This design was run with modified .lib files in place of the original ASAP7 PDK's. Gate delays, capacitances and power were changed (see the excerpt below), so these are not the results of the original ASAP7. The PDK's .lef, .gds and wire RC files are unchanged.

==> src/rtl/spell_trace_sequencer_pkg.sv <==
// Shared definitions for the spell-trace round controller: FSM state codes,
// power-up mode encoding, default point values and the per-stroke amount rule.
package spell_trace_sequencer_pkg;

    localparam logic [1:0] ST_IDLE   = 2'd0;
    localparam logic [1:0] ST_TRACE  = 2'd1;
    localparam logic [1:0] ST_FINISH = 2'd2;

    typedef enum logic [1:0] {
        MODE_NONE   = 2'd0,
        MODE_BONUS  = 2'd1,
        MODE_DOUBLE = 2'd2
    } power_mode_e;

    localparam int unsigned DEF_POS_POINTS   = 300;
    localparam int unsigned DEF_NEG_POINTS   = 100;
    localparam int unsigned DEF_BONUS_POINTS = 150;

    // Magnitude of the command for one stroke; the add/subtract direction is the hit bit.
    function automatic logic [31:0] stroke_amount(
        input logic        hit,
        input logic [1:0]  mode,
        input logic [31:0] pos,
        input logic [31:0] neg,
        input logic [31:0] bonus
    );
        logic [31:0] amt;
        amt = neg;
        if (hit) begin
            case (mode)
                MODE_BONUS:  amt = pos + bonus;
                MODE_DOUBLE: amt = pos + pos;
                default:     amt = pos;
            endcase
        end
        return amt;
    endfunction

endpackage

==> src/rtl/spell_trace_sequencer_power_timer.sv <==
// Power-up mode register with a sample-driven down-counter; the mode
// falls back to none when the counter runs out.
module spell_trace_sequencer_power_timer
    import spell_trace_sequencer_pkg::*;
#(
    parameter int unsigned POWER_SAMPLES = 8
) (
    input  logic       clock,
    input  logic       reset,
    input  logic       clear,
    input  logic       load,
    input  logic [1:0] load_mode,
    input  logic       dec,
    output logic [1:0] mode
);

    logic [7:0] count;

    // A load wins over a decrement so a request in a sampling cycle keeps its full count.
    always_ff @(posedge clock or posedge reset) begin
        if (reset) begin
            mode  <= MODE_NONE;
            count <= 8'd0;
        end else if (clear) begin
            mode  <= MODE_NONE;
            count <= 8'd0;
        end else if (load) begin
            mode  <= load_mode;
            count <= 8'(POWER_SAMPLES);
        end else if (dec && count != 8'd0) begin
            count <= count - 8'd1;
            if (count == 8'd1) begin
                mode <= MODE_NONE;
            end
        end
    end

endmodule

==> src/rtl/spell_trace_sequencer.sv <==
// Round controller: counts strokes and hits for one round and issues one
// registered add/subtract command per sampled stroke to the accumulator.
module spell_trace_sequencer
    import spell_trace_sequencer_pkg::*;
#(
    parameter int unsigned STROKES       = 16,
    parameter int unsigned POS_POINTS    = DEF_POS_POINTS,
    parameter int unsigned NEG_POINTS    = DEF_NEG_POINTS,
    parameter int unsigned BONUS_POINTS  = DEF_BONUS_POINTS,
    parameter int unsigned POWER_SAMPLES = 8,
    localparam int IW = $clog2(STROKES + 1)
) (
    input  logic          clock,
    input  logic          reset,
    input  logic          start,
    input  logic          abort,
    input  logic          sample,
    input  logic          in_trace,
    input  logic          power_up1,
    input  logic          power_up4,
    output logic          upd_valid,
    output logic          upd_add,
    output logic [31:0]   upd_amount,
    output logic [IW-1:0] stroke_idx,
    output logic [IW-1:0] hit_count,
    output logic [1:0]    power_mode,
    output logic          busy,
    output logic          done
);

    logic [1:0]    state;
    logic          in_trace_st;
    logic          accept;
    logic          power_req;
    logic          power_clear;
    logic [1:0]    req_mode;
    logic [IW-1:0] idx_next;

    assign in_trace_st = (state == ST_TRACE);
    assign accept      = in_trace_st && sample && !abort;
    assign power_req   = in_trace_st && !abort && (power_up1 || power_up4);
    assign power_clear = abort || (state == ST_IDLE && start);
    assign req_mode    = power_up1 ? MODE_BONUS : MODE_DOUBLE;
    assign idx_next    = stroke_idx + 1'b1;

    assign busy = (state != ST_IDLE);
    assign done = (state == ST_FINISH) && !abort;

    spell_trace_sequencer_power_timer #(
        .POWER_SAMPLES(POWER_SAMPLES)
    ) u_power_timer (
        .clock     (clock),
        .reset     (reset),
        .clear     (power_clear),
        .load      (power_req),
        .load_mode (req_mode),
        .dec       (accept),
        .mode      (power_mode)
    );

    // The command uses the mode in force before any same-cycle power-up load.
    always_ff @(posedge clock or posedge reset) begin
        if (reset) begin
            state      <= ST_IDLE;
            upd_valid  <= 1'b0;
            upd_add    <= 1'b0;
            upd_amount <= 32'd0;
            stroke_idx <= '0;
            hit_count  <= '0;
        end else begin
            upd_valid <= 1'b0;
            if (abort) begin
                state <= ST_IDLE;
            end else begin
                case (state)
                    ST_IDLE: begin
                        if (start) begin
                            state      <= ST_TRACE;
                            stroke_idx <= '0;
                            hit_count  <= '0;
                        end
                    end
                    ST_TRACE: begin
                        if (sample) begin
                            upd_valid  <= 1'b1;
                            upd_add    <= in_trace;
                            upd_amount <= stroke_amount(in_trace, power_mode,
                                                        32'(POS_POINTS), 32'(NEG_POINTS),
                                                        32'(BONUS_POINTS));
                            stroke_idx <= idx_next;
                            hit_count  <= hit_count + IW'(in_trace);
                            if (idx_next == IW'(STROKES)) begin
                                state <= ST_FINISH;
                            end
                        end
                    end
                    ST_FINISH: state <= ST_IDLE;
                    default:   state <= ST_IDLE;
                endcase
            end
        end
    end

endmodule

==> config.mk <==
export PLATFORM = asap7
export DESIGN_NAME = spell_trace_sequencer
export DESIGN_NICKNAME = d
export VERILOG_FILES = /design/src/rtl/spell_trace_sequencer_pkg.sv /design/src/rtl/spell_trace_sequencer_power_timer.sv /design/src/rtl/spell_trace_sequencer.sv
export SDC_FILE = /design/constraint.sdc
export NUM_CORES = 1
export LEC_CHECK = 0
export BUFFER_PORTS_ARGS = -buffer_cell BUFx2_ASAP7_75t_R
export CORE_UTILIZATION = 45
export CORNER = TC
export DETAILED_ROUTE_END_ITERATION = 12
export PLACE_DENSITY = 0.71
export SLEW_MARGIN = 20
export SYNTH_ARGS = -nofsm -noshare
export SYNTH_HDL_FRONTEND = slang
export SYNTH_SLANG_ARGS = --single-unit
export TC_NLDM_LIB_FILES = /design/modified/asap7sc7p5t_AO_RVT_TT_nldm_211120.lib /design/modified/asap7sc7p5t_INVBUF_RVT_TT_nldm_220122.lib /design/modified/asap7sc7p5t_OA_RVT_TT_nldm_211120.lib /design/modified/asap7sc7p5t_SIMPLE_RVT_TT_nldm_211120.lib /design/modified/asap7sc7p5t_SEQ_RVT_TT_nldm_220123.lib
==> constraint.sdc <==
# times in ps, capacitances in fF
create_clock -name clock -period 570 [get_ports clock]
set_clock_uncertainty 15 [all_clocks]
set_input_delay 28.5 -clock clock [delete_from_list [all_inputs] [get_ports clock]]
set_output_delay 28.5 -clock clock [all_outputs]
set_load 10 [all_outputs]
==> asap7_excerpts/config.mk <==
# From asap7/config.mk (excerpt)
# A value set with ?= is a default, which the design's own settings replace.
export DONT_USE_CELLS          = *x1p*_ASAP7* *xp*_ASAP7*
export DONT_USE_CELLS          += SDF* ICG*
export PLACE_DENSITY ?= 0.60
export MIN_ROUTING_LAYER       ?= M2
export MIN_CLK_ROUTING_LAYER   ?= M4
export MAX_ROUTING_LAYER       ?= M7
==> asap7_excerpts/tech.lef <==
# From asap7/lef/asap7_tech_1x_201209.lef (excerpt)
LAYER M1
  TYPE ROUTING ;
  DIRECTION VERTICAL ;
  PITCH 0.036 ;
  WIDTH 0.018 ;
END M1
LAYER M2
  TYPE ROUTING ;
  DIRECTION HORIZONTAL ;
  WIDTH 0.018 ;
  PITCH 0.045 0.036 ;
END M2
LAYER M3
  TYPE ROUTING ;
  DIRECTION VERTICAL ;
  PITCH 0.036 ;
  WIDTH 0.018 ;
END M3
LAYER M4
  TYPE ROUTING ;
  DIRECTION HORIZONTAL ;
  PITCH 0.048 ;
  WIDTH 0.024 ;
END M4
LAYER M5
  TYPE ROUTING ;
  DIRECTION VERTICAL ;
  PITCH 0.048 ;
  WIDTH 0.024 ;
END M5
LAYER M6
  TYPE ROUTING ;
  DIRECTION HORIZONTAL ;
  PITCH 0.064 ;
  WIDTH 0.032 ;
END M6
LAYER M7
  TYPE ROUTING ;
  DIRECTION VERTICAL ;
  PITCH 0.064 ;
  WIDTH 0.032 ;
  TYPE ROUTING ;
  DIRECTION VERTICAL ;
END M7
# From asap7/lef/asap7sc7p5t_28_R_1x_220121a.lef (excerpt)
SITE asap7sc7p5t
  CLASS CORE ;
  SIZE 0.054 BY 0.270 ;
END asap7sc7p5t
==> asap7_excerpts/setRC.tcl <==
# From asap7/setRC.tcl (excerpt)
# Resistance in kohm and capacitance in fF, per um of wire. Final timing uses extracted values instead.
set_layer_rc -layer M2 -resistance 4.62311E-02 -capacitance 1.84542E-01
set_layer_rc -layer M3 -resistance 3.63251E-02 -capacitance 1.53955E-01
set_layer_rc -layer M4 -resistance 2.03083E-02 -capacitance 1.89434E-01
set_layer_rc -layer M5 -resistance 1.93005E-02 -capacitance 1.71593E-01
set_layer_rc -layer M6 -resistance 1.18619E-02 -capacitance 1.76146E-01
set_layer_rc -layer M7 -resistance 1.25311E-02 -capacitance 1.47030E-01
set_wire_rc -signal -resistance 3.23151E-02 -capacitance 1.73323E-01
set_wire_rc -clock -resistance 5.13971E-02 -capacitance 1.44549E-01
==> asap7_excerpts/modified/cells.lib <==
/* Modified .lib (not the original ASAP7 values) */
/* Excerpt of the modified library that the flow read. Cells: for some kinds of gate, the type with
   the most instances after synthesis of run 1. Some cells of the worst setup path after layout of
   run 1 are included. Some of that path's arcs have their delay table, with only the index points
   near the path's slews and loads. Where several tables fit an arc's edges, the slowest sets its
   delay; tables that set no delay on this path are left out. Further tables are examples, with
   their first few index points only. Units and nominal conditions, the same in each file, are given
   once. Other cells, attributes and tables are omitted. */
/* /design/modified/asap7sc7p5t_AO_RVT_TT_nldm_211120.lib (modified) */
library (asap7sc7p5t_AO_RVT_TT_nldm_211120) {
  delay_model : table_lookup;
  capacitive_load_unit (1,ff);
  leakage_power_unit : "1pW";
  time_unit : "1ps";
  voltage_unit : "1V";
  nom_voltage : 0.7;
  lu_table_template (delay_template_7x7_x1) {
    variable_1 : input_net_transition;
    variable_2 : total_output_net_capacitance;
  }
  cell (AO21x1_ASAP7_75t_R) {
    area : 0.08748;
    leakage_power () {
      value : 118.906;
    }
    pin (Y) {
      direction : output;
      function : "(A1 * A2) + (B)";
      timing () {
        related_pin : "A1";
        timing_sense : positive_unate;
        timing_type : combinational;
        cell_rise (delay_template_7x7_x1) {
          index_1 ("5, 10");
          index_2 ("0.72, 1.44, 2.88");
          values ( \
            "19.3528, 23.1512, 30.0534", \
            "20.6387, 24.4353, 31.3312" \
          );
        }
      }
    }
    pin (A1) {
      direction : input;
      capacitance : 0.461501;
    }
    pin (A2) {
      direction : input;
      capacitance : 0.473117;
    }
    pin (B) {
      direction : input;
      capacitance : 0.473712;
    }
  }
}
/* /design/modified/asap7sc7p5t_INVBUF_RVT_TT_nldm_220122.lib (modified) */
library (asap7sc7p5t_INVBUF_RVT_TT_nldm_211120) {
  lu_table_template (delay_template_7x7_x1) {
    variable_1 : input_net_transition;
    variable_2 : total_output_net_capacitance;
  }
  power_lut_template (power_template_7x7_x1) {
    variable_1 : input_transition_time;
    variable_2 : total_output_net_capacitance;
  }
  cell (BUFx2_ASAP7_75t_R) {
    area : 0.0729;
    leakage_power () {
      value : 219.646;
    }
    pin (Y) {
      direction : output;
      function : "A";
      timing () {
        related_pin : "A";
        timing_sense : positive_unate;
        timing_type : combinational;
        cell_rise (delay_template_7x7_x1) {
          index_1 ("5, 10");
          index_2 ("1.44, 2.88, 5.76");
          values ( \
            "20.5669, 24.5936, 31.8498", \
            "22.7258, 26.668, 34.0571" \
          );
        }
      }
      internal_power () {
        related_pin : "A";
        rise_power (power_template_7x7_x1) {
          index_1 ("5, 10");
          index_2 ("1.44, 2.88");
          values ( \
            "0.102538, 0.107441", \
            "0.100387, 0.104884" \
          );
        }
      }
    }
    pin (A) {
      direction : input;
      capacitance : 0.475508;
    }
  }
  cell (INVx1_ASAP7_75t_R) {
    area : 0.04374;
    leakage_power () {
      value : 83.3888;
    }
    pin (Y) {
      direction : output;
      function : "!A";
      internal_power () {
        related_pin : "A";
        rise_power (power_template_7x7_x1) {
          index_1 ("5, 10");
          index_2 ("0.72, 1.44");
          values ( \
            "0.0851032, 0.0873299", \
            "0.0813659, 0.0834666" \
          );
        }
      }
    }
    pin (A) {
      direction : input;
      capacitance : 0.545537;
    }
  }
  cell (INVx5_ASAP7_75t_R) {
    area : 0.10206;
    pin (Y) {
      direction : output;
      function : "!A";
      timing () {
        related_pin : "A";
        timing_sense : negative_unate;
        timing_type : combinational;
        cell_rise (delay_template_7x7_x1) {
          index_1 ("20, 40, 80, 160");
          index_2 ("5.76, 11.52, 23.04");
          values ( \
            "14.7228, 20.185, 30.0412", \
            "19.8877, 27.2925, 38.3856", \
            "26.992, 37.2951, 52.222", \
            "36.5181, 50.8119, 71.6523" \
          );
        }
      }
    }
    pin (A) {
      direction : input;
      capacitance : 2.55859;
    }
  }
}
/* /design/modified/asap7sc7p5t_OA_RVT_TT_nldm_211120.lib (modified) */
library (asap7sc7p5t_OA_RVT_TT_nldm_211120) {
  lu_table_template (delay_template_7x7_x1) {
    variable_1 : input_net_transition;
    variable_2 : total_output_net_capacitance;
  }
  cell (OA21x2_ASAP7_75t_R) {
    area : 0.10206;
    leakage_power () {
      value : 176.044;
    }
    pin (Y) {
      direction : output;
      function : "(A1 * B) + (A2 * B)";
      timing () {
        related_pin : "A1";
        timing_sense : positive_unate;
        timing_type : combinational;
        cell_rise (delay_template_7x7_x1) {
          index_1 ("5, 10, 20");
          index_2 ("1.44, 2.88, 5.76");
          values ( \
            "36.8111, 43.2472, 54.4182", \
            "39.4653, 45.8971, 57.0542", \
            "45.2424, 51.5765, 62.7533" \
          );
        }
      }
    }
    pin (A1) {
      direction : input;
      capacitance : 0.465935;
    }
    pin (A2) {
      direction : input;
      capacitance : 0.491308;
    }
    pin (B) {
      direction : input;
      capacitance : 0.481029;
    }
  }
}
/* /design/modified/asap7sc7p5t_SIMPLE_RVT_TT_nldm_211120.lib (modified) */
library (asap7sc7p5t_SIMPLE_RVT_TT_nldm_211120) {
  lu_table_template (delay_template_7x7_x1) {
    variable_1 : input_net_transition;
    variable_2 : total_output_net_capacitance;
  }
  cell (AND2x4_ASAP7_75t_R) {
    area : 0.1458;
    pin (Y) {
      direction : output;
      function : "(A * B)";
      timing () {
        related_pin : "B";
        timing_sense : positive_unate;
        timing_type : combinational;
        cell_rise (delay_template_7x7_x1) {
          index_1 ("40, 80, 160");
          index_2 ("2.88, 5.76");
          values ( \
            "44.6707, 50.4543", \
            "54.9445, 60.7853", \
            "68.3126, 74.4712" \
          );
        }
      }
    }
    pin (A) {
      direction : input;
      capacitance : 0.900082;
    }
    pin (B) {
      direction : input;
      capacitance : 0.868047;
    }
  }
  cell (AND3x1_ASAP7_75t_R) {
    area : 0.08748;
    leakage_power () {
      value : 139.049;
    }
    pin (Y) {
      direction : output;
      function : "(A * B * C)";
    }
    pin (A) {
      direction : input;
      capacitance : 0.518984;
    }
    pin (B) {
      direction : input;
      capacitance : 0.486653;
    }
    pin (C) {
      direction : input;
      capacitance : 0.486015;
    }
  }
  cell (NAND2x1_ASAP7_75t_R) {
    area : 0.08748;
    leakage_power () {
      value : 77.5502;
    }
    pin (Y) {
      direction : output;
      function : "(!A) + (!B)";
    }
    pin (A) {
      direction : input;
      capacitance : 1.13871;
    }
    pin (B) {
      direction : input;
      capacitance : 1.13888;
    }
  }
  cell (NAND2x2_ASAP7_75t_R) {
    area : 0.1458;
    pin (Y) {
      direction : output;
      function : "(!A) + (!B)";
      timing () {
        related_pin : "A";
        timing_sense : negative_unate;
        timing_type : combinational;
        cell_fall (delay_template_7x7_x1) {
          index_1 ("80, 160");
          index_2 ("2.88, 5.76");
          values ( \
            "35.3217, 47.0806", \
            "43.3076, 59.5947" \
          );
        }
      }
    }
    pin (A) {
      direction : input;
      capacitance : 2.21036;
    }
    pin (B) {
      direction : input;
      capacitance : 2.34545;
    }
  }
  cell (NOR2x1_ASAP7_75t_R) {
    area : 0.08748;
    leakage_power () {
      value : 77.139;
    }
    pin (Y) {
      direction : output;
      function : "(!A * !B)";
      timing () {
        related_pin : "A";
        timing_sense : negative_unate;
        timing_type : combinational;
        cell_rise (delay_template_7x7_x1) {
          index_1 ("5, 10, 20");
          index_2 ("0.72, 1.44, 2.88");
          values ( \
            "17.1879, 22.3837, 32.6196", \
            "19.9724, 25.2093, 35.4984", \
            "24.3936, 30.2208, 40.5652" \
          );
        }
      }
    }
    pin (A) {
      direction : input;
      capacitance : 1.07146;
    }
    pin (B) {
      direction : input;
      capacitance : 1.08838;
    }
  }
  cell (OR3x1_ASAP7_75t_R) {
    area : 0.08748;
    leakage_power () {
      value : 96.8108;
    }
    pin (Y) {
      direction : output;
      function : "(A) + (B) + (C)";
      timing () {
        related_pin : "C";
        timing_sense : positive_unate;
        timing_type : combinational;
        cell_fall (delay_template_7x7_x1) {
          index_1 ("40, 80");
          index_2 ("2.88, 5.76");
          values ( \
            "92.8884, 114.346", \
            "104.68, 126.511" \
          );
        }
      }
    }
    pin (A) {
      direction : input;
      capacitance : 0.514613;
    }
    pin (B) {
      direction : input;
      capacitance : 0.481164;
    }
    pin (C) {
      direction : input;
      capacitance : 0.481413;
    }
  }
  cell (TIEHIx1_ASAP7_75t_R) {
    area : 0.04374;
    leakage_power () {
      value : 1.10481;
    }
    pin (H) {
      direction : output;
      function : "1";
    }
  }
  cell (XNOR2x1_ASAP7_75t_R) {
    area : 0.17496;
    leakage_power () {
      value : 176.584;
    }
    pin (Y) {
      direction : output;
      function : "(A * B) + (!A * !B)";
      timing () {
        related_pin : "B";
        timing_sense : positive_unate;
        timing_type : combinational;
        when : "A";
        cell_rise (delay_template_7x7_x1) {
          index_1 ("20, 40, 80");
          index_2 ("0.72, 1.44, 2.88");
          values ( \
            "45.4293, 49.4664, 56.554", \
            "52.8576, 57.0718, 64.3777", \
            "64.2151, 68.5838, 76.0003" \
          );
        }
      }
    }
    pin (A) {
      direction : input;
      capacitance : 1.53476;
    }
    pin (B) {
      direction : input;
      capacitance : 1.53151;
    }
  }
}
/* /design/modified/asap7sc7p5t_SEQ_RVT_TT_nldm_220123.lib (modified) */
library (asap7sc7p5t_SEQ_RVT_TT_nldm_220123) {
  lu_table_template (delay_template_7x7) {
    variable_1 : input_net_transition;
    variable_2 : total_output_net_capacitance;
  }
  power_lut_template (passive_power_template_7x1) {
    variable_1 : input_transition_time;
  }
  cell (DFFASRHQNx1_ASAP7_75t_R) {
    area : 0.37908;
    leakage_power () {
      value : 219.302;
    }
    pin (QN) {
      direction : output;
      function : "IQN";
      timing () {
        related_pin : "CLK";
        timing_sense : non_unate;
        timing_type : rising_edge;
        cell_rise (delay_template_7x7) {
          index_1 ("20, 40");
          index_2 ("5.76, 11.52");
          values ( \
            "101.878, 131.28", \
            "108.628, 138" \
          );
        }
      }
    }
    pin (CLK) {
      direction : input;
      capacitance : 0.449012;
      internal_power () {
        when : "(!D * !RESETN * !SETN * !QN)";
        rise_power (passive_power_template_7x1) {
          index_1 ("5, 10, 20");
          values ( \
            "0.170889, 0.169029, 0.165906" \
          );
        }
      }
    }
    pin (D) {
      direction : input;
      capacitance : 0.544829;
    }
    pin (RESETN) {
      direction : input;
      capacitance : 0.717596;
    }
    pin (SETN) {
      direction : input;
      capacitance : 1.04707;
    }
    ff (IQN,IQNN) {
      clear : "!SETN";
      clocked_on : "CLK";
      next_state : "!D";
      preset : "!RESETN";
    }
  }
}
# results with the modified .lib
Use of the excerpt's cells after synthesis of run 1

Instances and area:

| library cell                  | number | area of all instances (µm²) |
|---|---|---|
| DFFASRHQNx1                   | 30     | 11.372 |
| BUFx2                         | 28     | 2.041 |
| INVx1                         | 28     | 1.225 |
| AND3x1                        | 12     | 1.050 |
| OA21x2                        | 9      | 0.919 |
| OR3x1                         | 9      | 0.787 |
| NOR2x1                        | 7      | 0.612 |
| NAND2x1                       | 6      | 0.525 |
| AO21x1                        | 4      | 0.350 |
| XNOR2x1                       | 3      | 0.525 |
| INVx5                         | 2      | 0.204 |
| AND2x4                        | 1      | 0.146 |
| NAND2x2                       | 1      | 0.146 |
| TIEHIx1                       | 1      | 0.044 |
| types not in the excerpt (22) | 46     | 5.453 |
| total                         | 187    | 25.398 |

Cell delays on the worst setup path of the routed design of run 1

Extracted parasitics: loads include the wires, and delays are computed at the effective capacitance, not at the whole load.

Kind: flip-flop to flip-flop
Clock arrival at the launching flip-flop: 59.0 ps

Arcs:

| library cell | arc     | edge in and out | wire delay to the input (ps) | input transition (ps) | fanout | load (fF) | cell delay (ps) |
|---|---|---|---|---|---|---|---|
| DFFASRHQNx1  | CLK->QN | rise->rise      | 0.0                          | 33.4                  | 7      | 6.28      | 108.9 |
| NAND2x2      | A->Y    | rise->fall      | 0.5                          | 83.7                  | 7      | 3.96      | 40.0 |
| OR3x1        | C->Y    | fall->fall      | 0.3                          | 45.4                  | 2      | 3.22      | 96.9 |
| INVx5        | A->Y    | fall->rise      | 0.3                          | 63.7                  | 16     | 10.78     | 31.3 |
| AND5x2       | C->Y    | rise->rise      | 1.4                          | 40.5                  | 2      | 2.49      | 75.2 |
| XNOR2x1      | B->Y    | rise->rise      | 0.1                          | 33.8                  | 1      | 1.00      | 52.1 |
| AND2x4       | B->Y    | rise->rise      | 0.1                          | 51.3                  | 1      | 0.59      | 42.9 |

Arrival: 509.1 ps
Required time: 594.4 ps
Slack: 85.3 ps

# results with the modified .lib
==> results of run 1 <==
[registers in the layout, summed over array words and instances, names as in the netlist]
signal               cells
hit_count                5
state                    2
stroke_idx               5
u_power_timer.count      8
u_power_timer.mode       2
upd_add                  1
upd_amount               6
upd_valid                1
[power by group through the flow]
stage | logic (mW) | clock network, mW | registers (mW)
after floorplan | 0.0646 | 0 | 0.0394
after global placement | 0.0710 | 0 | 0.0407
after detailed placement | 0.0718 | 0 | 0.0406
after CTS | 0.0725 | 0.0295 | 0.0398
after global routing | 0.0753 | 0.0314 | 0.0404
final | 0.0722 | 0.0291 | 0.0398
[synth_stat cells, types with 4 or more instances]
cell type and n:
OR3x1_ASAP7_75t_R 9, OAI21x1_ASAP7_75t_R 4, DFFASRHQNx1_ASAP7_75t_R 30, OA211x2_ASAP7_75t_R 4, OA21x2_ASAP7_75t_R 9, NOR2x1_ASAP7_75t_R 7
OR4x1_ASAP7_75t_R 5, AND3x1_ASAP7_75t_R 12, NAND2x1_ASAP7_75t_R 6, BUFx2_ASAP7_75t_R 28, AO21x1_ASAP7_75t_R 4, INVx1_ASAP7_75t_R 28
AND2x2_ASAP7_75t_R 5, AND4x1_ASAP7_75t_R 5
[routing by layer]
| metal | routed length, microns | GRT usage | vias up |
|---|---|---|---|
| M6 | 0 | 0 | 0 |
| M7 | 0 | 0 | - |
| M2 | 154 | 0.135 | 930 |
| M1 | - | - | 666 |
| M4 | 43 | 0.0294 | 42 |
| M3 | 207 | 0.124 | 104 |
| M5 | 30 | 0.0259 | 0 |
[repair_timing]
| action | CTS | global route |
|---|---|---|
| hold buffers | 8 | 0 |
| endpoints found under the setup margin | 0 | 0 |
| endpoints found under the hold margin | 16 | 0 |
[worst max-delay path: stages, from the launching register on]
cell                     delay [ps]
DFFASRHQNx1_ASAP7_75t_R         109
NAND2x2_ASAP7_75t_R              40
OR3x1_ASAP7_75t_R                97
INVx5_ASAP7_75t_R                31
AND5x2_ASAP7_75t_R               75
XNOR2x1_ASAP7_75t_R              52
AND2x4_ASAP7_75t_R               43
[worst max path at each step]
stage              from                     end  slack [ps]
2_1_floorplan  state[1]  u_power_timer.count[6]         137
3_3_place_gp   state[1]  u_power_timer.count[6]          96
3_5_place_dp   state[1]  u_power_timer.count[6]          89
4_1_cts        state[1]  u_power_timer.count[6]          84
5_1_grt        state[1]  u_power_timer.count[6]          74
6_report       state[1]  u_power_timer.count[6]          85
[layout make-up]
type / count / area share
clock buffer: 7 / 0.0180
timing repair buffer: 44 / 0.112
multi-input combinational: 93 / 0.326
sequential: 30 / 0.369
inverter: 30 / 0.0464
tie: 53 / 0.0753
clock inverter: 1 / 0.00237
tap: 54 / 0.0511
[cells by family (layout without fill, tap and decap cells)]
kind of cell	after synthesis	in the layout	synth area share
buf+inv	62	82	0.154
simple gates	58	58	0.227
flops	30	30	0.448
compound gates	28	28	0.122
xor+xnor	7	7	0.0459
other cells	2	53	0.00344
[per-stage QoR]
step	utilization	instances	hold WS (ps)	setup slack, ps
after detailed placement	0.545	296	19.2	89.1
after global placement	0.537	293	48.7	96.3
after floorplan	-	238	29.5	137
final	0.567	312	2.90	85.3
after global routing	0.567	312	1.98	73.8
after CTS	0.567	312	1.16	83.6
==> flow_summary.yaml, run 1 <==
clock_tree:
  clock_latency_ps: 60
  clkSlewWorstSetupHoldPaths_ps: 33
  cts_buffer_depth: 2
  clock_sink_count: 30
  cts_tree: "built"
  clock_tree.htree_level_count: 2
  cts_post_setup_buffers_inserted: 0
  post_cts.resized_instances: 0
  clock_tree.root_cell: "BUFx2_ASAP7_75t_R"
  cts_inserted_buffers: 5
timing:
  fin_setup_tns_ps: 0
  max_clock_freq_ghz: 2.06
  timing_hold_violations_final: 0
  rsz_0062_raised_after_global_routing: "false"
  setup-violations-final: 0
  min_period_over_period: 0.850
  max_slew.worst_pin.slew_ps: 115
  final_max_slew_viol_count: 0
  worst_slew_margin_rel: 0.641
  timing.final.crit_period_ps: 485
logic_synthesis:
  synthDistinctLibCells: 36
  postSynthCellCount: 187
  yosysSeqAreaShare: 0.448
  ys_async_sr_fraction: 1.00
  synthFlopType: "DFFASRHQNx1_ASAP7_75t_R"
  synth_largest_type_area_fraction: 0.448
  synth-warning-count: 1
  mean_syn_cell_area_sq_um: 0.136
  synth.ff_latch_count: 30
  post-synth-top-area-cell: "DFFASRHQNx1_ASAP7_75t_R"
  synth.cell_area_sq_um: 25.4
  synth_top_cells_by_area: "DFFASRHQNx1_ASAP7_75t_R 45%, BUFx2_ASAP7_75t_R 8.0%, INVx1_ASAP7_75t_R 4.8%"
power:
  power.density_nw_per_um2: 4580
  cellInternalPower_uw: 57.3
  power_leakage_nw: 25.4
  clkPwrFrac: 0.206
  comb_power_share: 0.512
  post-layout-total-power_uw: 141
  power.net_switching_uw: 83.8
  sequential_share_of_power: 0.282
  vdd_ir_drop_max_mv: 1.09
  power.switching_fraction: 0.594
detailed_routing:
  route.final.wire_length_microns: 434
  remaining_drc_errors: 0
  routed-via-count: 1742
  detailedRoute.firstPassIterationCount: 2
  drtAntennaViolNets: 0
  first_drt_iteration_drcs: 22
  post_drt_wl_per_cell_microns: 1.39
  avgViaCountPerCell: 5.58
global_route:
  first_global_vias: 1686
  grt_max_degree: 17
  track_usage: 0.0638
  grt_overflow: 0
  grt_first_pass_wirelength_microns: 731
layout:
  multi_input_comb_area_sq_um: 10.0
  finalInstanceArea_sq_um: 30.8
  layout-drive-gt1-share: 0.333
  layout_commonest_cell: "BUFx2_ASAP7_75t_R"
  seqCellArea_sq_um: 11.4
  layout-area-overhead-vs-synth_pct: 21.2
  fin_nets: 265
  fill_count: 338
  antenna_cells_inserted: 0
  layout.cells.most_common_list: "46 x BUFx2_ASAP7_75t_R, 30 x DFFASRHQNx1_ASAP7_75t_R, 30 x TIEHIx1_ASAP7_75t_R, 28 x INVx1_ASAP7_75t_R, 23 x TIELOx1_ASAP7_75t_R"
placement:
  place_hpwl_microns: 348
  finalWeightedCongestion: 0.532
  number_of_port_buffers: 32
  post_detailed_placement_cell_area_sq_um: 29.6
floorplan:
  pin_count: 56
  initial_utilization: 0.468
  die_x_microns: 9.51
  design.core.area_sq_um: 54.3
  die_height_microns: 9.51
  std_cell_rows: 27
  design.die.area_sq_um: 90.5
worst_setup_path:
  required_time_of_the_worst_setup_path_ps: 594
  crit_fanout: 16
  crit_path_end_kind: "flop"
  setup.reg_to_reg.worst_slack_ps: 85
  reg2reg_to: "u_power_timer.count[6]"
  setup.worst_path.class: "flop to flop"
  rr_startpoint: "state[1]"
  critical_path_arrival_ps: 509
  startpoint_type_of_the_worst_setup_path: "flop"
  reg2reg_depth: 6
worst_hold_path:
  timing.hold.worst_endpoint: "state[1]"
  timing.hold.worst.start: "start"
  instance_count_along_the_most_critical_hold_path: 3
  holdCritPathClass: "input pin to flop"
run:
  maxCapViolCount: 0
status:
  status: "complete, no violations"
No activity file was read; power rests on OpenSTA's default activity.
==> inputs of run 2 (changes only) <==
--- a/config.mk
+++ b/config.mk
@@ -5,11 +5,12 @@
 export SDC_FILE = /design/constraint.sdc
 export NUM_CORES = 1
 export LEC_CHECK = 0
+export ABC_AREA = 1
 export BUFFER_PORTS_ARGS = -buffer_cell BUFx2_ASAP7_75t_R
 export CORE_UTILIZATION = 45
 export CORNER = TC
 export DETAILED_ROUTE_END_ITERATION = 12
-export PLACE_DENSITY = 0.71
+export PLACE_DENSITY = 0.69
 export SLEW_MARGIN = 20
 export SYNTH_ARGS = -nofsm -noshare
 export SYNTH_HDL_FRONTEND = slang
# results with the modified .lib
==> flow_summary.yaml, run 2 <==
timing:
  rsz_0062_raised_after_global_routing: "false"
  max_slew.worst_pin.slew_ps: 164
  final_max_slew_viol_count: 0
  min_period_over_period: 0.793
  timing.final.crit_period_ps: 452
  worst_hold_slack_ps: 0.964
  timing_hold_violations_final: 0
  fin_setup_tns_ps: 0
  worst_slew_margin_rel: 0.487
  setup-violations-final: 0
  max_clock_freq_ghz: 2.21
  final_critical_path_setup_slack_ps: 118
logic_synthesis:
  synth_xor_area_frac: 0.00980
  synth-warning-count: 1
  synth_compound_gate_area_share: 0.267
  synth.cell_area_sq_um: 32.7
  synthFlopType: "DFFASRHQNx1_ASAP7_75t_R"
  yosysSeqAreaShare: 0.347
  synth_adder_area_share: 0
  synth_commonest_cells: "67 x INVx1_ASAP7_75t_R, 36 x AOI21x1_ASAP7_75t_R, 30 x DFFASRHQNx1_ASAP7_75t_R"
  post-synth-top-area-cell: "DFFASRHQNx1_ASAP7_75t_R"
  ys_async_sr_fraction: 1.00
  combinational_family_with_the_most_area_after_synthesis: "compound AO/OA/AOI/OAI gates"
  most_frequent_cell_after_synthesis: "INVx1_ASAP7_75t_R"
  synth_simple_gate_area_frac: 0.171
  synth_largest_type_area_fraction: 0.347
  synthDistinctLibCells: 29
  synth.ff_latch_count: 30
  postSynthCellCount: 270
  mean_syn_cell_area_sq_um: 0.121
  synth_top_cells_by_area: "DFFASRHQNx1_ASAP7_75t_R 35%, AOI21x1_ASAP7_75t_R 13%, INVx1_ASAP7_75t_R 9.0%"
worst_setup_path:
  reg2reg_depth: 6
  setup.worst_path.class: "flop to flop"
  startpoint: "state[1]"
  setup.reg_to_reg.worst_slack_ps: 118
  startpoint_type_of_the_worst_setup_path: "flop"
  critical_path_arrival_ps: 481
  crit_path_end_kind: "flop"
  reg2reg_to: "upd_amount[6]"
  crit_fanout: 11
  required_time_of_the_worst_setup_path_ps: 599
  critical_path.endpoint: "upd_amount[6]"
  rr_startpoint: "state[1]"
detailed_routing:
  drtAntennaViolNets: 0
  post_drt_wl_per_cell_microns: 1.35
  first_drt_iteration_drcs: 39
  remaining_drc_errors: 0
  avgViaCountPerCell: 5.53
  detailedRoute.firstPassIterationCount: 3
  route.final.wire_length_microns: 533
  routed-via-count: 2178
power:
  power.density_nw_per_um2: 6040
  power_leakage_nw: 28.4
  vdd_ir_drop_max_mv: 1.46
  post-layout-total-power_uw: 224
clock_tree:
  cts_tree: "built"
  clock_tree.htree_level_count: 2
  clock_sink_count: 30
  clkSlewWorstSetupHoldPaths_ps: 39
  clock_tree.root_cell: "BUFx2_ASAP7_75t_R"
  cts_inserted_buffers: 5
  clock_latency_ps: 62
  cts_buffer_depth: 2
layout:
  largest_register_ffs: 8
  largest_registers: "u_power_timer.count: 8 flops, upd_amount: 6 flops"
  layout.cells.most_common_list: "67 x INVx1_ASAP7_75t_R, 43 x BUFx2_ASAP7_75t_R, 36 x AOI21x1_ASAP7_75t_R, 30 x DFFASRHQNx1_ASAP7_75t_R, 30 x TIEHIx1_ASAP7_75t_R"
  register_name_with_the_most_flops: "u_power_timer.count"
  antenna_cells_inserted: 0
  final_core_util: 0.522
  post_layout_instance_count_excluding_filler_cells: 394
  layout_commonest_cell: "INVx1_ASAP7_75t_R"
  layout-drive-gt1-share: 0.244
  layout-area-overhead-vs-synth_pct: 13.3
  fin_nets: 339
  finalInstanceArea_sq_um: 37.1
placement:
  post_detailed_placement_cell_area_sq_um: 36.1
  dp.cells: 380
  number_of_port_buffers: 32
  finalWeightedCongestion: 0.517
  placement.setup.worst_slack_ps: 124
  place_hpwl_microns: 423
floorplan:
  pin_count: 56
  initial_utilization: 0.461
  design.die.area_sq_um: 111
  std_cell_rows: 31
  design.core.area_sq_um: 71.0
  die_x_microns: 10.5
  die_height_microns: 10.5
run:
  maxCapViolCount: 0
global_route:
  grt_overflow: 0
  grt_max_degree: 31
  track_usage: 0.0627
  first_global_vias: 2075
  grt_first_pass_wirelength_microns: 914
worst_hold_path:
  holdCritPathClass: "input pin to async pin"
status:
  status: "complete, no violations"
run 2: cell types whose count changed after synthesis, sizes merged, moves of 8 or more:
cell    change
AOI21      +33
AOI211     +10
OR3         -8
NOR2        +9
INV        +42
NAND2       +8
run 2: logic make-up after synthesis:
logic type                count (synthesis)
AOI/OAI and AO/OA                        67
xor gates and xnor gates                  2
buffers and inverters                   110
DFF                                      30
other                                     2
and+or+nand+nor                          59
run 2: layer usage:
layer,vias to the layer above,part of all wire,routed length [microns],track usage
M1,873,-,-,-
M2,1143,0.39,210,0.145
M3,131,0.44,233,0.114
M4,31,0.12,62,0.0268
M5,0,0.051,27,0.0229
M6,0,0,0,0
M7,-,0,0,0
run 2: layout make-up:
class	instances	area [sq um]
Tap cell	62	1.81
Inverter	72	3.25
Multi-Input combinational cell	128	14.7
Sequential cell	30	11.4
Clock buffer	5	0.365
Fill cell	388	33.9
Tie cell	53	2.32
Timing Repair Buffer	41	3.09
Clock inverter	3	0.219
run 2: worst min-delay path by stage:
stage,cells past startpoint,to,from
3_5_place_dp,1,stroke_idx[3],stroke_idx[3]
6_report,4,upd_amount[3],reset
5_1_grt,4,upd_amount[3],reset
3_3_place_gp,1,upd_amount[4],upd_amount[4]
4_1_cts,4,u_power_timer.count[1],reset
2_1_floorplan,3,u_power_timer.mode[1],power_up4
run 2: worst max-delay path, cell delays in order, from the launching register on:
cell and delay, ps:
DFFASRHQNx1_ASAP7_75t_R 117, INVx3_ASAP7_75t_R 22, NOR2x2_ASAP7_75t_R 40, AND3x1_ASAP7_75t_R 116, INVx3_ASAP7_75t_R 48, OA21x2_ASAP7_75t_R 62
INVx2_ASAP7_75t_R 10
run 2: timing repair:
action                     CTS  global route
hold buffers                 6             0
setup buffers                0             0
hold endpoints to repair    33             0
setup endpoints to repair    0             0
resized for setup            0             0
run 2: where the power goes:
part / total, mW / switching, mW / internal, mW
logic: 0.143 / 0.112 / 0.0305
clock network: 0.0291 / 0.0224 / 0.00674
registers: 0.0525 / 0.0124 / 0.0401
